[src/rtl/hankel_pkg.sv]
// Shared types and elaboration helpers for the Hankel sequence buffer.
package hankel_pkg;

  typedef enum logic [1:0] {
    ST_IDLE     = 2'd0,
    ST_ANNOUNCE = 2'd1,
    ST_SERVE    = 2'd2
  } rd_state_t;

  function automatic int calc_depth(input int row, input int col);
    return row + col - 1;
  endfunction

  // Index width inside one bank; never zero so slices stay legal for tiny frames.
  function automatic int idx_width(input int depth);
    return (depth > 1) ? $clog2(depth) : 1;
  endfunction

  function automatic bit addr_fits(input int addr_w, input int depth);
    return (64'(1) << addr_w) >= 64'(depth);
  endfunction

endpackage

[src/rtl/hsb_bank_ram.sv]
// Two-bank sample RAM: one write port, one registered read port; bank is the address MSB.
module hsb_bank_ram
  import hankel_pkg::*;
#(
  parameter int WIDTH = 16,
  parameter int DEPTH = 7,
  parameter int AW    = idx_width(DEPTH)
) (
  input  logic             clk,
  input  logic             rst,
  input  logic             we,
  input  logic [AW:0]      waddr,
  input  logic [WIDTH-1:0] wdata,
  input  logic             re,
  input  logic             clr,
  input  logic [AW:0]      raddr,
  output logic [WIDTH-1:0] q
);

  logic [WIDTH-1:0] mem [2][DEPTH];

  always_ff @(posedge clk) begin
    if (we) mem[waddr[AW]][waddr[AW-1:0]] <= wdata;
  end

  // clr zeroes the output register so a rejected read returns 0.
  always_ff @(posedge clk) begin
    if (rst)      q <= '0;
    else if (re)  q <= mem[raddr[AW]][raddr[AW-1:0]];
    else if (clr) q <= '0;
  end

endmodule

[src/rtl/hankel_seq_buffer.sv]
// Ping-pong frame buffer feeding the Hankel builder.
// Optional HSB_DROP_CNT_EN: in_ready tied high, overflow samples dropped and counted.
module hankel_seq_buffer
  import hankel_pkg::*;
#(
  parameter int WIDTH = 16,
  parameter int ADDR  = 8,
  parameter int ROW   = 4,
  parameter int COL   = 4,
  parameter int DEPTH = calc_depth(ROW, COL)
) (
  input  logic             clk,
  input  logic             rst,
  input  logic             in_valid,
  input  logic [WIDTH-1:0] in_data,
  output logic             in_ready,
  output logic             start,
  input  logic             rd,
  input  logic [ADDR-1:0]  addr,
  output logic [WIDTH-1:0] data,
  output logic             busy,
  output logic             err
`ifdef HSB_DROP_CNT_EN
  ,
  output logic [15:0]      drop_cnt
`endif
);

  localparam int AW = idx_width(DEPTH);
  localparam logic [AW-1:0]  LAST_IDX  = AW'(DEPTH - 1);
  localparam logic [ADDR-1:0] LAST_ADDR = ADDR'(DEPTH - 1);
  localparam logic [ADDR:0]  DEPTH_X   = (ADDR + 1)'(DEPTH);

  if (!addr_fits(ADDR, DEPTH)) begin : g_addr_check
    $error("hankel_seq_buffer: ADDR too narrow for DEPTH");
  end

  rd_state_t state, state_nxt;
  logic [1:0]    full, full_set, full_clr;
  logic          wbank, rbank;
  logic [AW-1:0] wptr;
  logic          accept, wr_last, rd_ok, rd_bad, rel, addr_in_range;

  // in_valid/in_ready: a sample moves on a rising edge where both are high.
`ifdef HSB_DROP_CNT_EN
  assign in_ready = 1'b1;
  assign accept   = in_valid && !full[wbank];
`else
  assign in_ready = !full[wbank];
  assign accept   = in_valid && in_ready;
`endif

  assign wr_last       = accept && (wptr == LAST_IDX);
  assign addr_in_range = {1'b0, addr} < DEPTH_X;
  assign full_set      = wr_last ? (2'b01 << wbank) : 2'b00;
  assign full_clr      = rel     ? (2'b01 << rbank) : 2'b00;

  always_ff @(posedge clk) begin
    if (rst) state <= ST_IDLE;
    else     state <= state_nxt;
  end

  always_comb begin
    state_nxt = state;
    unique case (state)
      ST_IDLE:     if (full[rbank]) state_nxt = ST_ANNOUNCE;
      ST_ANNOUNCE: state_nxt = ST_SERVE;
      ST_SERVE:    if (rel) state_nxt = ST_IDLE;
      default:     state_nxt = ST_IDLE;
    endcase
  end

  always_comb begin
    start = 1'b0;
    rd_ok = 1'b0;
    rel   = 1'b0;
    unique case (state)
      ST_ANNOUNCE: start = 1'b1;
      ST_SERVE: begin
        rd_ok = rd && addr_in_range;
        rel   = rd && (addr == LAST_ADDR);
      end
      default: ;
    endcase
    rd_bad = rd && !rd_ok;
  end

  // Write and release touch different banks, so set/clear never collide.
  always_ff @(posedge clk) begin
    if (rst) begin
      full  <= 2'b00;
      wbank <= 1'b0;
      rbank <= 1'b0;
      wptr  <= '0;
      busy  <= 1'b0;
      err   <= 1'b0;
    end else begin
      full <= (full | full_set) & ~full_clr;
      if (accept) begin
        if (wr_last) begin
          wptr  <= '0;
          wbank <= ~wbank;
        end else begin
          wptr <= wptr + AW'(1);
        end
      end
      if (rel) begin
        rbank <= ~rbank;
        busy  <= 1'b0;
      end else if (state == ST_ANNOUNCE) begin
        busy <= 1'b1;
      end
      if (rd_bad) err <= 1'b1;
    end
  end

`ifdef HSB_DROP_CNT_EN
  always_ff @(posedge clk) begin
    if (rst)                                              drop_cnt <= '0;
    else if (in_valid && full[wbank] && drop_cnt != 16'hFFFF) drop_cnt <= drop_cnt + 16'd1;
  end
`endif

  hsb_bank_ram #(
    .WIDTH(WIDTH),
    .DEPTH(DEPTH),
    .AW   (AW)
  ) u_ram (
    .clk  (clk),
    .rst  (rst),
    .we   (accept),
    .waddr({wbank, wptr}),
    .wdata(in_data),
    .re   (rd_ok),
    .clr  (rd_bad),
    .raddr({rbank, addr[AW-1:0]}),
    .q    (data)
  );

endmodule

[config.mk]
export PLATFORM = asap7
export DESIGN_NAME = hankel_seq_buffer
export DESIGN_NICKNAME = d
export VERILOG_FILES = /design/src/rtl/hankel_pkg.sv /design/src/rtl/hsb_bank_ram.sv /design/src/rtl/hankel_seq_buffer.sv
export SDC_FILE = /design/constraint.sdc
export NUM_CORES = 1
export LEC_CHECK = 0
export ABC_CLOCK_PERIOD_IN_PS = 480
export BUFFER_PORTS_ARGS = -buffer_cell BUFx2_ASAP7_75t_R
export CORE_ASPECT_RATIO = 2
export CORE_UTILIZATION = 65
export CORNER = TC
export CTS_CLUSTER_SIZE = 24
export DETAILED_ROUTE_END_ITERATION = 8
export HOLD_SLACK_MARGIN = 15.0
export PLACE_DENSITY = 0.85
export SLEW_MARGIN = 0
export SYNTH_ARGS = -nofsm -noshare
export SYNTH_HDL_FRONTEND = slang
export SYNTH_SLANG_ARGS = --single-unit
[constraint.sdc]
# times in ps, capacitances in fF
create_clock -name clk -period 480 [get_ports clk]
set_input_delay 144 -clock clk [delete_from_list [all_inputs] [get_ports clk]]
set_output_delay 144 -clock clk [all_outputs]
set_load 1 [all_outputs]
[asap7_excerpts/config.mk]
# Excerpt of asap7/config.mk
# A value set with ?= is a default, which the design's own settings replace.
export DONT_USE_CELLS          = *x1p*_ASAP7* *xp*_ASAP7*
export DONT_USE_CELLS          += SDF* ICG*
export IO_PLACER_H             ?= M4
export IO_PLACER_V             ?= M5
export MIN_ROUTING_LAYER       ?= M2
export MIN_CLK_ROUTING_LAYER   ?= M4
export MAX_ROUTING_LAYER       ?= M7
[asap7_excerpts/tech.lef]
# Excerpt of asap7/lef/asap7_tech_1x_201209.lef
LAYER M2
  TYPE ROUTING ;
  DIRECTION HORIZONTAL ;
  WIDTH 0.018 ;
  PITCH 0.045 0.036 ;
END M2
LAYER M3
  TYPE ROUTING ;
  DIRECTION VERTICAL ;
  PITCH 0.036 ;
  WIDTH 0.018 ;
END M3
LAYER M4
  TYPE ROUTING ;
  DIRECTION HORIZONTAL ;
  PITCH 0.048 ;
  WIDTH 0.024 ;
END M4
LAYER M5
  TYPE ROUTING ;
  DIRECTION VERTICAL ;
  PITCH 0.048 ;
  WIDTH 0.024 ;
END M5
LAYER M6
  TYPE ROUTING ;
  DIRECTION HORIZONTAL ;
  PITCH 0.064 ;
  WIDTH 0.032 ;
END M6
LAYER M7
  TYPE ROUTING ;
  DIRECTION VERTICAL ;
  PITCH 0.064 ;
  WIDTH 0.032 ;
  TYPE ROUTING ;
  DIRECTION VERTICAL ;
END M7
# Excerpt of asap7/lef/asap7sc7p5t_28_R_1x_220121a.lef
SITE asap7sc7p5t
  CLASS CORE ;
  SIZE 0.054 BY 0.270 ;
END asap7sc7p5t
[asap7_excerpts/setRC.tcl]
# Excerpt of asap7/setRC.tcl
# kohm/um and fF/um, for estimates until the routed wires are extracted.
set_layer_rc -layer M2 -resistance 4.62311E-02 -capacitance 1.84542E-01
set_layer_rc -layer M3 -resistance 3.63251E-02 -capacitance 1.53955E-01
set_layer_rc -layer M4 -resistance 2.03083E-02 -capacitance 1.89434E-01
set_layer_rc -layer M5 -resistance 1.93005E-02 -capacitance 1.71593E-01
set_layer_rc -layer M6 -resistance 1.18619E-02 -capacitance 1.76146E-01
set_layer_rc -layer M7 -resistance 1.25311E-02 -capacitance 1.47030E-01
set_wire_rc -signal -resistance 3.23151E-02 -capacitance 1.73323E-01
set_wire_rc -clock -resistance 5.13971E-02 -capacitance 1.44549E-01
[asap7_excerpts/cells.lib]
/* Excerpt of the cell library that the flow read, with its values unchanged. Cells: for some kinds
   of gate, the type with the most total area after synthesis of run 1. Some cells of the worst
   setup path after layout of run 1 are included. Delay tables are given for some arcs of that path.
   Where several tables fit an arc's edges, the slowest sets its delay; tables that set no delay on
   this path are left out. Units and nominal conditions, the same in each file, are given once.
   Other cells, attributes and tables are omitted. */
/* asap7/lib/NLDM/asap7sc7p5t_AO_RVT_TT_nldm_211120.lib.gz */
library (asap7sc7p5t_AO_RVT_TT_nldm_211120) {
  delay_model : table_lookup;
  capacitive_load_unit (1,ff);
  leakage_power_unit : "1pW";
  time_unit : "1ps";
  voltage_unit : "1V";
  nom_temperature : 25;
  nom_voltage : 0.7;
  operating_conditions (PVT_0P7V_25C) {
    process : 1;
    temperature : 25;
    voltage : 0.7;
  }
  lu_table_template (delay_template_7x7_x1) {
    variable_1 : input_net_transition;
    variable_2 : total_output_net_capacitance;
  }
  cell (AOI21x1_ASAP7_75t_R) {
    area : 0.11664;
    pin (Y) {
      direction : output;
      function : "(!A1 * !B) + (!A2 * !B)";
      timing () {
        related_pin : "B";
        timing_sense : negative_unate;
        timing_type : combinational;
        when : "(A1 * !A2)";
        cell_rise (delay_template_7x7_x1) {
          index_1 ("5, 10, 20, 40, 80, 160, 320");
          index_2 ("0.36, 0.72, 1.44, 2.88, 5.76, 11.52, 23.04");
          values ( \
            "8.80199, 10.2761, 13.1697, 18.8431, 30.0584, 52.3643, 96.8933", \
            "10.3047, 11.7541, 14.7002, 20.4118, 31.6265, 53.9589, 98.4339", \
            "13.0771, 14.8806, 17.9231, 23.5692, 34.8207, 57.2122, 101.641", \
            "16.8376, 19.17, 23.2923, 30.0869, 41.5055, 63.7484, 108.211", \
            "21.7051, 24.8988, 30.3837, 39.5375, 54.1464, 77.5279, 121.396", \
            "28.1571, 32.4026, 39.7459, 52.1511, 71.3536, 102.296, 149.052", \
            "36.7224, 42.3474, 52.0501, 68.4358, 94.4841, 135.466, 197.9" \
          );
        }
      }
    }
    pin (A1) {
      direction : input;
      capacitance : 1.11252;
    }
    pin (A2) {
      direction : input;
      capacitance : 0.963289;
    }
    pin (B) {
      direction : input;
      capacitance : 1.13437;
    }
  }
}
/* asap7/lib/NLDM/asap7sc7p5t_INVBUF_RVT_TT_nldm_220122.lib.gz */
library (asap7sc7p5t_INVBUF_RVT_TT_nldm_211120) {
  lu_table_template (delay_template_7x7_x1) {
    variable_1 : input_net_transition;
    variable_2 : total_output_net_capacitance;
  }
  cell (BUFx2_ASAP7_75t_R) {
    area : 0.0729;
    leakage_power () {
      value : 136.426;
    }
    pin (Y) {
      direction : output;
      function : "A";
    }
    pin (A) {
      direction : input;
      capacitance : 0.534279;
    }
  }
  cell (INVx1_ASAP7_75t_R) {
    area : 0.04374;
    leakage_power () {
      value : 51.1588;
    }
    pin (Y) {
      direction : output;
      function : "!A";
      timing () {
        related_pin : "A";
        timing_sense : negative_unate;
        timing_type : combinational;
        cell_fall (delay_template_7x7_x1) {
          index_1 ("5, 10, 20, 40, 80, 160, 320");
          index_2 ("0.72, 1.44, 2.88, 5.76, 11.52, 23.04, 46.08");
          values ( \
            "6.00518, 8.39622, 13.0781, 22.4237, 41.1426, 78.379, 153.031", \
            "7.71302, 10.1596, 14.8368, 24.1492, 42.761, 80.0613, 154.617", \
            "10.1061, 13.3743, 18.4017, 27.697, 46.399, 83.5346, 158.105", \
            "13.269, 17.8226, 24.5832, 35.049, 53.655, 90.7296, 165.181", \
            "17.3575, 23.7179, 33.1966, 47.1425, 68.0362, 105.158, 179.514", \
            "22.5185, 31.2389, 44.3655, 63.7283, 92.1292, 134.491, 208.906", \
            "28.6074, 40.4989, 58.5851, 85.3283, 124.678, 182.428, 267.697" \
          );
        }
      }
    }
    pin (A) {
      direction : input;
      capacitance : 0.619928;
    }
  }
}
/* asap7/lib/NLDM/asap7sc7p5t_OA_RVT_TT_nldm_211120.lib.gz */
library (asap7sc7p5t_OA_RVT_TT_nldm_211120) {
  cell (OA21x2_ASAP7_75t_R) {
    area : 0.10206;
    leakage_power () {
      value : 177.822;
    }
    pin (Y) {
      direction : output;
      function : "(A1 * B) + (A2 * B)";
    }
    pin (A1) {
      direction : input;
      capacitance : 0.554684;
    }
    pin (A2) {
      direction : input;
      capacitance : 0.584891;
    }
    pin (B) {
      direction : input;
      capacitance : 0.572654;
    }
  }
}
/* asap7/lib/NLDM/asap7sc7p5t_SEQ_RVT_TT_nldm_220123.lib */
library (asap7sc7p5t_SEQ_RVT_TT_nldm_220123) {
  cell (DFFHQNx1_ASAP7_75t_R) {
    area : 0.2916;
    leakage_power () {
      value : 229.737;
    }
    pin (QN) {
      direction : output;
      function : "IQN";
    }
    pin (CLK) {
      direction : input;
      capacitance : 0.474736;
    }
    pin (D) {
      direction : input;
      capacitance : 0.558822;
    }
    ff (IQN,IQNN) {
      clocked_on : "CLK";
      next_state : "!D";
    }
  }
}
/* asap7/lib/NLDM/asap7sc7p5t_SIMPLE_RVT_TT_nldm_211120.lib.gz */
library (asap7sc7p5t_SIMPLE_RVT_TT_nldm_211120) {
  cell (NAND2x1_ASAP7_75t_R) {
    area : 0.08748;
    leakage_power () {
      value : 91.2355;
    }
    pin (Y) {
      direction : output;
      function : "(!A) + (!B)";
    }
    pin (A) {
      direction : input;
      capacitance : 0.990183;
    }
    pin (B) {
      direction : input;
      capacitance : 0.990331;
    }
  }
}
Use of the excerpt's cells after synthesis of run 1
{"cell_type": "DFFHQNx1", "count": 252, "total_area_um2": 73.483}
{"cell_type": "NAND2x1", "count": 312, "total_area_um2": 27.294}
{"cell_type": "OA21x2", "count": 209, "total_area_um2": 21.331}
{"cell_type": "INVx1", "count": 143, "total_area_um2": 6.255}
{"cell_type": "BUFx2", "count": 61, "total_area_um2": 4.447}
{"cell_type": "AOI21x1", "count": 3, "total_area_um2": 0.350}
{"cell_type": "types not in the excerpt (24)", "count": 329, "total_area_um2": 35.867}
{"cell_type": "total", "count": 1309, "total_area_um2": 169.026}

Cell delays on the worst setup path of the routed design of run 1
Loads are pin plus wire capacitance. Wire resistance can move a delay away from a plain table lookup.
{"block": "layout_launch", "path_kind": "reg2out", "launch_clk_at_ps": 80.7}
{"cell_type": "DFFHQNx1", "arc": "CLK -> QN", "edge_in_out": "rise -> fall", "input_wire_delay_ps": 0.0, "input_slew_ps": 17.4, "fanout": 9, "load_cap_fF": 8.54, "cell_delay_ps": 85.1}
{"cell_type": "AND2x4", "arc": "A -> Y", "edge_in_out": "fall -> fall", "input_wire_delay_ps": 0.6, "input_slew_ps": 74.4, "fanout": 1, "load_cap_fF": 1.31, "cell_delay_ps": 37.8}
{"cell_type": "AOI21x1", "arc": "B -> Y", "edge_in_out": "fall -> rise", "input_wire_delay_ps": 0.1, "input_slew_ps": 9.6, "fanout": 10, "load_cap_fF": 6.55, "cell_delay_ps": 34.2}
{"cell_type": "INVx1", "arc": "A -> Y", "edge_in_out": "rise -> fall", "input_wire_delay_ps": 0.4, "input_slew_ps": 66.9, "fanout": 3, "load_cap_fF": 2.47, "cell_delay_ps": 27.8}
{"cell_type": "BUFx2", "arc": "A -> Y", "edge_in_out": "fall -> fall", "input_wire_delay_ps": 0.3, "input_slew_ps": 32.5, "fanout": 1, "load_cap_fF": 1.34, "cell_delay_ps": 27.6}
{"block": "layout_capture", "t_arrival_ps": 294.8, "required_time_ps": 336.0, "setup_slack_ps": 41.2}

==> results of run 1 <==
where the power goes:
part	leakage [nW]	internal, mW	switching (mW)	total (mW)
registers	56.5	0.728	0.0593	0.787
clock network	7.39	0.204	0.204	0.408
logic	84.1	0.148	0.0966	0.244
total	148	1.08	0.360	1.44
layout make-up:
type                            count  area share [%]
Timing Repair Buffer               69            3.09
Clock buffer                       19            2.68
Multi-Input combinational cell    797            45.1
Tap cell                          168            2.82
Inverter                          149            3.81
Sequential cell                   252            42.3
Clock inverter                      1           0.201
synth_stat cells:
cell      instances
NAND2x1         312
DFFHQNx1        252
OA21x2          209
INVx1           143
OA211x2         113
BUFx2            61
OR4x1            37
NOR2x1           36
AO21x1           35
BUFx3            27
BUFx6f           17
AO32x1           14
OR5x1            10
AND2x2            8
INVx2             4
OR3x1             4
AOI21x1           3
BUFx12f           3
BUFx4f            3
AND2x4            2
AND4x1            2
AND5x2            2
AO221x1           2
AO32x2            2
AOI211x1          2
INVx3             2
AND3x1            1
NOR2x2            1
OAI21x1           1
XNOR2x2           1
flip-flops by register name, summed over array words and instances, names as in the netlist, 2 cells and up, named ones only:
name       count
u_ram.mem    224
u_ram.q       16
wptr           3
full           2
state          2
critical path, stage by stage, from the launching register on:
cell and delay (ps):
DFFHQNx1 85, AND2x4 38, AOI21x1 34, INVx1 28, BUFx2 28
stage by stage:
stage                     instances  hold slack, ps  util [%]  total power, mW  worst slack, ps
after floorplan                1309            54.7         -             1.03              128
after global placement         1435            56.5      65.7             1.04             74.8
after detailed placement       1435            56.1      65.7             1.05             68.5
after CTS                      1455            57.0      67.6             1.44             42.7
after global routing           1455            58.0      67.6             1.47             30.3
final                          1455            57.0      67.6             1.44             41.2
cells by family after synthesis:
family          synth area share, %
buf+inv                        10.1
compound gates                 24.0
flops                          43.5
simple gates                   22.3
xor+xnor                     0.0949
per-layer routing:
layer	wire [um]	up-vias	share of wire, %	GRT usage [%]
M6	0	0	0	0
M7	0	-	0	0
M4	304	29	9.6	1.60
M3	1680	595	53	26.0
M1	-	4268	-	-
M5	36	0	1.1	1.55
M2	1140	6014	36	26.5
worst paths after layout:
check,endpoint
max,in_ready
min,state[0]
max reg2reg,u_ram.q[0]
min reg2reg,state[0]
==> metrics.yaml, run 1 <==
floorplan:
  floorplan.initialDensity_pct: 65.7
  die_height_um: 24.8
  core.rowCount: 84
  floorplan.core_area_um2: 257
  die_area_um2: 332
  io-pin-count: 48
  chipWidth_um: 13.4
timing:
  min_period_ps: 439
  fmax_ghz: 2.28
  final_slew_viol_count: 0
  final-setup-viol-count: 0
  finalSetupTns_ps: 0
  max_slew_margin_pct: 38.5
  tightest_pin_transition_ps: 197
  timing.clock.skew_ps: 10.5
  fin_crit_sh_pct: 91.4
  rsz_0062_raised_after_global_routing: "false"
  finalHoldViolations: 0
worst_hold_path:
  whs_path_depth: 1
  hold_start: "state[0]"
  min_delay_path_class: "reg -> reg"
global_routing:
  grt_overflow_total: 0
  number_of_global_route_vias_before_repair: 9947
  pin_count_of_the_biggest_net_entering_global_routing: 69
  global_route_wire_length_before_repair_um: 5020
  gr_util_all_layers_pct: 11.6
detailed_routing:
  detail_route.iter0.violations: 212
  wl_per_cell_um: 2.17
  drt_wl_total_um: 3160
  route.antenna.remaining_nets: 0
  drc_errors: 0
  drt_pre_antenna_iters: 4
  vias: 10906
  via_per_inst: 7.50
worst_setup_path:
  cp.arrival_ps: 295
  ff2ff_setup_slack_ps: 70
  setup_crit_end_kind: "output pin"
  critical_path_required_ps: 336
  worst-path-max-fanout: 10
  timing.setup.critical_path_class: "reg -> out"
  timing.critical_path.from: "wbank"
  worst-r2r-cell-count: 5
  timing.critical_path.from_type: "register"
clocking:
  cts-buffers-inserted: 14
  h_tree_lvl_count: 1
  path_clk_slew_ps: 24
  root_buffer: "BUFx8"
  ctsResizeCount: 0
  cts_tree: "done"
  cts_hold_repair.buffers: 0
  tritoncts_num_sinks: 252
  worst_skew_late_latency_ps: 84
  post_cts_setup_repair_buffer_count: 0
  clockBufferDepth: 3
synth:
  ys_ff_latch: 252
  synth.avg_cell_area_um2: 0.129
  synth.yosys.warnings: 1
  netlist_instances: 1309
  top_cells_by_area_synth: "DFFHQNx1, NAND2x1, OA21x2"
  synth_fp_nets: 1337
  synth_seq_area_share_pct: 43.5
  synth_largest_type_area_fraction_pct: 43.5
  syn-cell-area_um2: 169
  yosys.cell_types.count: 30
  synth_top_cell_by_area: "DFFHQNx1"
finish:
  layout.cell_area.non_filler_um2: 174
  register_area_um2: 73.5
  num_antenna_cells: 0
  multi_input_area_um2: 78.5
  finish.net_count: 1311
  layout-area-overhead-vs-synth_pct: 2.88
  most_frequent_cells_in_the_layout: "NAND2x1, DFFHQNx1, OA21x2"
  mostFrequentLayoutCell: "NAND2x1"
  fillerInstances: 1290
  share_of_final_layout_standard_cells_stronger_than_drive_strength_1_pct: 33.7
placed_design:
  gp_routability_congestion: 0.559
  portBuffers: 47
  placement.cell_area_um2: 169
  dp_hpwl_um: 2130
flow_run:
  drv.max_cap_violation_count: 0
power_and_ir_drop:
  p_leak_nw: 148
  cellPowerDensity_nw_per_um2: 8280
  ir_worst_vdd_mv: 3.28
run_status:
  run_status: "completed"
(Power assumes the default switching activity.)
==> run 2: changes to the inputs <==
--- a/config.mk
+++ b/config.mk
@@ -10,6 +10,7 @@
 export CORE_ASPECT_RATIO = 2
 export CORE_UTILIZATION = 65
 export CORNER = TC
+export CTS_BUF_LIST = BUFx4_ASAP7_75t_R
 export CTS_CLUSTER_SIZE = 24
 export DETAILED_ROUTE_END_ITERATION = 8
 export HOLD_SLACK_MARGIN = 15.0
==> run 2 against run 1 <==
Global-route usage grew 0.23 points. Clock skew down 4.3 ps. Sequential power about the same. Core utilization up 0.56 points. Die area is the same. Via count grew 1.1%. Setup slack lost 13 ps.
==> metrics.yaml, run 2 (synthesized netlist as in run 1, its figures left out) <==
timing:
  max_slew_margin_pct: 39.3  # +0.79 points
  fmax_ghz: 2.21  # -2.9%
  finalSetupTns_ps: 0  # unchanged
  finalHoldViolations: 0  # unchanged
  final_slew_viol_count: 0  # unchanged
  min_period_ps: 452  # +13.3 ps
  rsz_0062_raised_after_global_routing: "false"
  tightest_pin_transition_ps: 194  # -2.52 ps
  timing.clock.skew_ps: 6.16  # -4.32 ps
  fin_crit_sh_pct: 94.2  # +2.8 points
  final-setup-viol-count: 0  # unchanged
finish:
  finish.net_count: 1336  # +1.9%
  num_antenna_cells: 0  # unchanged
  most_frequent_cells_in_the_layout: "NAND2x1, DFFHQNx1, OA21x2"
  largest_register_ff_count: 224  # unchanged
  share_of_final_layout_standard_cells_stronger_than_drive_strength_1_pct: 35.9  # +2.2 points
  mostFrequentLayoutCell: "NAND2x1"
  layout-area-overhead-vs-synth_pct: 3.73
detailed_routing:
  drc_errors: 0  # unchanged
  via_per_inst: 7.35  # -1.9%
  wirelength_m2_um: 1110  # -2.5%
  drt_pre_antenna_iters: 4  # unchanged
  wl_per_cell_um: 2.13  # -2.0%
  vias: 11024  # +1.1%
  route.antenna.remaining_nets: 0  # unchanged
  topRoutingLayerUsed: "M5"
  drt_wl_total_um: 3190  # +0.98%
  wl_m3_um: 1670  # -0.30%
  m4RoutedLength_um: 346  # +14%
  detail_route.iter0.violations: 180  # -15%
clocking:
  cts_hold_repair.buffers: 0  # unchanged
  cts_tree: "done"
  path_clk_slew_ps: 19  # -6 ps
  post_cts_setup_repair_buffer_count: 0  # unchanged
  tritoncts_num_sinks: 252  # unchanged
  h_tree_lvl_count: 2  # +1
  root_buffer: "BUFx4"
  ctsResizeCount: 0  # unchanged
  worst_skew_late_latency_ps: 94  # +9 ps
  cts-buffers-inserted: 39  # +25
  clockBufferDepth: 3  # unchanged
worst_setup_path:
  timing.critical_path.slowest_cell_delay_ps: 85  # about the same
  timing.critical_path.from_type: "register"
  cp.arrival_ps: 308  # +13 ps
  timing.setup.critical_path_class: "reg -> out"
  critical_path_required_ps: 336  # about the same
  setup_crit_end_kind: "output pin"
  cp_cell_sequence: "AND2x4 -> AOI21x1 -> INVx1 -> BUFx2"
  worst-path-max-fanout: 10  # unchanged
  ff2ff_setup_slack_ps: 70  # about the same
  timing.critical_path.from: "wbank"
  cell_class_contributing_the_biggest_share_of_worst_path_delay: "flip-flops"
  worst-path-buf-inv: 2  # unchanged
  crit_path_top_delay_cell: "DFFHQNx1"
power_and_ir_drop:
  total_power_mw: 1.47  # +1.8%
  p_leak_nw: 148  # about the same
  cellPowerDensity_nw_per_um2: 8360  # +1.0%
  ir_worst_vdd_mv: 2.39  # -27%
floorplan:
  io-pin-count: 48  # unchanged
  chipWidth_um: 13.4  # unchanged
  floorplan.core_area_um2: 257  # unchanged
  die_area_um2: 332  # unchanged
  floorplan.initialDensity_pct: 65.7  # unchanged
  core.rowCount: 84  # unchanged
  die_height_um: 24.8  # unchanged
global_routing:
  pin_count_of_the_biggest_net_entering_global_routing: 69  # unchanged
  number_of_global_route_vias_before_repair: 10192  # +2.5%
  gr_util_all_layers_pct: 11.8  # +0.23 points
  grt_overflow_total: 0  # unchanged
  global_route_wire_length_before_repair_um: 5070  # +1.2%
placed_design:
  dp_hpwl_um: 2130  # unchanged
  portBuffers: 47  # unchanged
  gp_routability_congestion: 0.559  # unchanged
flow_run:
  drv.max_cap_violation_count: 0  # unchanged
worst_hold_path:
  min_delay_path_class: "reg -> reg"
  hold_start: "state[0]"
run_status:
  run_status: "completed"
==> run 2: cell count changes in the layout (fill, tap and decap cells not counted), sizes merged <==
cell	change
BUF	+43
CKINVDC	-1
INV	+2
==> run 2: final timing paths <==
| check | endpoint | depth (start not counted) |
|---|---|---|
| setup / recovery | in_ready | 4 |
| hold / removal | state[0] | 1 |
| setup reg to reg | u_ram.q[0] | 5 |
| hold reg to reg | state[0] | 1 |
==> run 2: power by group <==
part	total (mW)	internal (mW)	switching [mW]	leakage [nW]
Combinational	0.244	0.148	0.0962	84.1
Clock	0.437	0.229	0.207	7.50
Sequential	0.786	0.727	0.0590	56.5
Total	1.47	1.10	0.362	148
==> run 2: cell type report <==
type / instances / area, um2
clock inverter: 2 / 0.117
clock buffer: 62 / 6.33
tap: 168 / 4.90
sequential: 252 / 73.5
multi-input combinational: 797 / 78.5
inverter: 149 / 6.63
fill: 1312 / 81.9
timing repair buffer: 69 / 5.37
==> run 2: worst reg2reg max path, stage by stage (launching register included) <==
cell      delay (ps)
DFFHQNx2          60
BUFx3             94
NOR2x1           107
OA211x2           72
OR4x1             36
AO32x2            35
==> run 2: stage by stage <==
step	utilization (%)	area (um2)	setup slack, ps	cells	hold slack, ps
final	68.2	175	27.9	1499	57.2
after global placement	65.7	169	74.8	1435	56.5
after detailed placement	65.7	169	68.5	1435	56.1
after global routing	68.2	175	15.0	1499	58.2
after floorplan	-	169	128	1309	54.7
after CTS	68.2	175	26.5	1499	57.1
==> run 2: metal layers <==
| metal | vias up | track usage, % |
|---|---|---|
| M7 | - | 0 |
| M6 | 0 | 0 |
| M5 | 0 | 2.28 |
| M4 | 52 | 2.59 |
| M3 | 670 | 25.9 |
| M2 | 5965 | 26.2 |
| M1 | 4337 | - |
==> run 3: changes to the inputs <==
--- a/config.mk
+++ b/config.mk
@@ -6,7 +6,7 @@
 export NUM_CORES = 1
 export LEC_CHECK = 0
 export ABC_CLOCK_PERIOD_IN_PS = 480
-export BUFFER_PORTS_ARGS = -buffer_cell BUFx2_ASAP7_75t_R
+export BUFFER_PORTS_ARGS = -buffer_cell BUFx4_ASAP7_75t_R
 export CORE_ASPECT_RATIO = 2
 export CORE_UTILIZATION = 65
 export CORNER = TC
==> run 3 against run 2 <==
Core utilization rose by 0.68 points. Clock power barely moved. Critical path depth did not move. Sequential cell count did not move. Cell count barely moved. Combinational power barely moved. Count of clock-buffer cells in the layout fell by 2. First-iteration DRC count fell by 5.0%. Via count fell by 0.35%. Critical endpoint unchanged.
==> metrics.yaml, run 3 (synthesized netlist as in run 1, its figures left out) <==
detailed_routing:
  wirelength_m2_um: 1160  # +4.4%
  wl_m3_um: 1730  # +3.8%
  drc_errors: 0  # unchanged
  drt_pre_antenna_iters: 3  # -1
  wl_per_cell_um: 2.17  # +2.1%
  drt_wl_total_um: 3260  # +2.2%
  detail_route.iter0.violations: 171  # -5.0%
  vias: 10985  # -0.35%
  route.antenna.remaining_nets: 0  # unchanged
  m4RoutedLength_um: 305  # -12%
  via_per_inst: 7.32  # -0.42%
timing:
  min_period_ps: 462  # +10.3 ps
  fin_crit_sh_pct: 96.3  # +2.2 points
  tightest_pin_transition_ps: 173  # -21.6 ps
  final_slew_viol_count: 0  # unchanged
  finalSetupTns_ps: 0  # unchanged
  fmax_ghz: 2.16  # -2.2%
  layout_setup_ws_ps: 17.6  # -10.3 ps
  timing.clock.skew_ps: 6.59  # +0.424 ps
  finalHoldViolations: 0  # unchanged
  final-setup-viol-count: 0  # unchanged
  max_slew_margin_pct: 46.1  # +6.7 points
  timing.hold.ws_ps: 58.5  # +1.39 ps
  rsz_0062_raised_after_global_routing: "false"
worst_setup_path:
  timing.critical_path.slowest_cell_delay_ps: 86  # about the same
  cell_class_contributing_the_biggest_share_of_worst_path_delay: "flip-flops"
  critical_path_required_ps: 336  # about the same
  setup_crit_end_kind: "output pin"
  cp_cell_sequence: "AND2x4 -> AOI21x1 -> INVx1 -> BUFx4"
  crit_path_top_delay_cell: "DFFHQNx1"
  cp.arrival_ps: 318  # +10 ps
  timing.setup.critical_path_class: "reg -> out"
  worst-path-max-fanout: 10  # unchanged
  worst-path-buf-inv: 2  # unchanged
  timing.critical_path.from_type: "register"
floorplan:
  floorplan.core_area_um2: 257  # unchanged
  chipWidth_um: 13.4  # unchanged
  floorplan.initialDensity_pct: 65.7  # unchanged
  core.rowCount: 84  # unchanged
  io-pin-count: 48  # unchanged
  die_height_um: 24.8  # unchanged
  die_area_um2: 332  # unchanged
clocking:
  post_cts_setup_repair_buffer_count: 0  # unchanged
  cts-buffers-inserted: 40  # +2.6%
  tritoncts_num_sinks: 252  # unchanged
  worst_skew_late_latency_ps: 93  # about the same
  clockBufferDepth: 3  # unchanged
  path_clk_slew_ps: 19  # about the same
  cts_tree: "done"
  ctsResizeCount: 0  # unchanged
  root_buffer: "BUFx4"
  h_tree_lvl_count: 2  # unchanged
  cts_hold_repair.buffers: 0  # unchanged
flow_run:
  drv.max_cap_violation_count: 0  # unchanged
power_and_ir_drop:
  ir_worst_vdd_mv: 2.21  # -7.5%
  cellPowerDensity_nw_per_um2: 8290  # -0.83%
  p_leak_nw: 153  # +3.1%
worst_hold_path:
  min_delay_path_class: "reg -> reg"
finish:
  num_antenna_cells: 0  # unchanged
  largest_register_ff_count: 224  # unchanged
  most_frequent_cells_in_the_layout: "NAND2x1, DFFHQNx1, OA21x2"
  layout-area-overhead-vs-synth_pct: 4.76
  layout.cells.non_filler: 1500  # +0.067%
  mostFrequentLayoutCell: "NAND2x1"
  share_of_final_layout_standard_cells_stronger_than_drive_strength_1_pct: 36.0  # +0.048 points
  finish.net_count: 1337  # +0.075%
run_status:
  run_status: "completed"
placed_design:
  gp_routability_congestion: 0.554  # -0.98%
  portBuffers: 47  # unchanged
  dp_hpwl_um: 2140  # +0.12%
  placed_cells_incl_taps: 1435  # unchanged
  pre_cts_ws_ps: 73.4  # +4.89 ps
global_routing:
  gr_util_all_layers_pct: 11.9  # +0.12 points
  grt_overflow_total: 0  # unchanged
  global_route_wire_length_before_repair_um: 5110  # +0.65%
  pin_count_of_the_biggest_net_entering_global_routing: 69  # unchanged
  number_of_global_route_vias_before_repair: 10091  # -0.99%
[run 3: cell types whose count changed in the layout (fill, tap and decap cells not counted)]
cell / change
BUFx2: -46
BUFx6f: +5
BUFx4: +45
INVx2: +2
INVx3: +1
BUFx10: +1
BUFx3: -7
[run 3: report_power, final]
| group | switching (mW) | leakage, nW | internal, mW |
|---|---|---|---|
| sequential | 0.0591 | 56.5 | 0.727 |
| combinational | 0.0969 | 88.7 | 0.150 |
| clock | 0.212 | 7.44 | 0.224 |
[run 3: path summary, 6_finish.rpt]
path | from | slack (ps) | endpoint | depth (start not counted)
worst max register to register | register | 132 | u_ram.q[15] | 5
worst min-delay path | state[0] | 59 | state[0] | 1
worst min register to register | state[0] | 59 | state[0] | 1
worst max-delay path | wbank | 18 | in_ready | 4
[run 3: area by class of cell]
cell class / instances / area [um2]
Fill cell: 1281 / 80.1
Multi-Input combinational cell: 797 / 78.5
Sequential cell: 252 / 73.5
Timing Repair Buffer: 69 / 7.13
Inverter: 149 / 6.63
Clock buffer: 60 / 6.12
Tap cell: 168 / 4.90
Clock inverter: 5 / 0.306
[run 3: per-stage QoR]
| stage | power (mW) | utilization [%] | area [um2] |
|---|---|---|---|
| final | 1.47 | 68.8 | 177 |
| after global placement | 1.05 | 66.3 | 171 |
| after CTS | 1.47 | 68.8 | 177 |
| after detailed placement | 1.05 | 66.3 | 171 |
| after global routing | 1.51 | 68.8 | 177 |
| after floorplan | 1.03 | - | 169 |
[run 3: metal layers]
metal / GRT usage, % / part of all wire [%] / vias up
M1: - / - / 4339
M2: 26.6 / 36 / 6003
M3: 26.6 / 53 / 573
M4: 2.17 / 9.4 / 70
M5: 2.13 / 1.7 / 0
M6: 0 / 0 / 0
M7: 0 / 0 / -
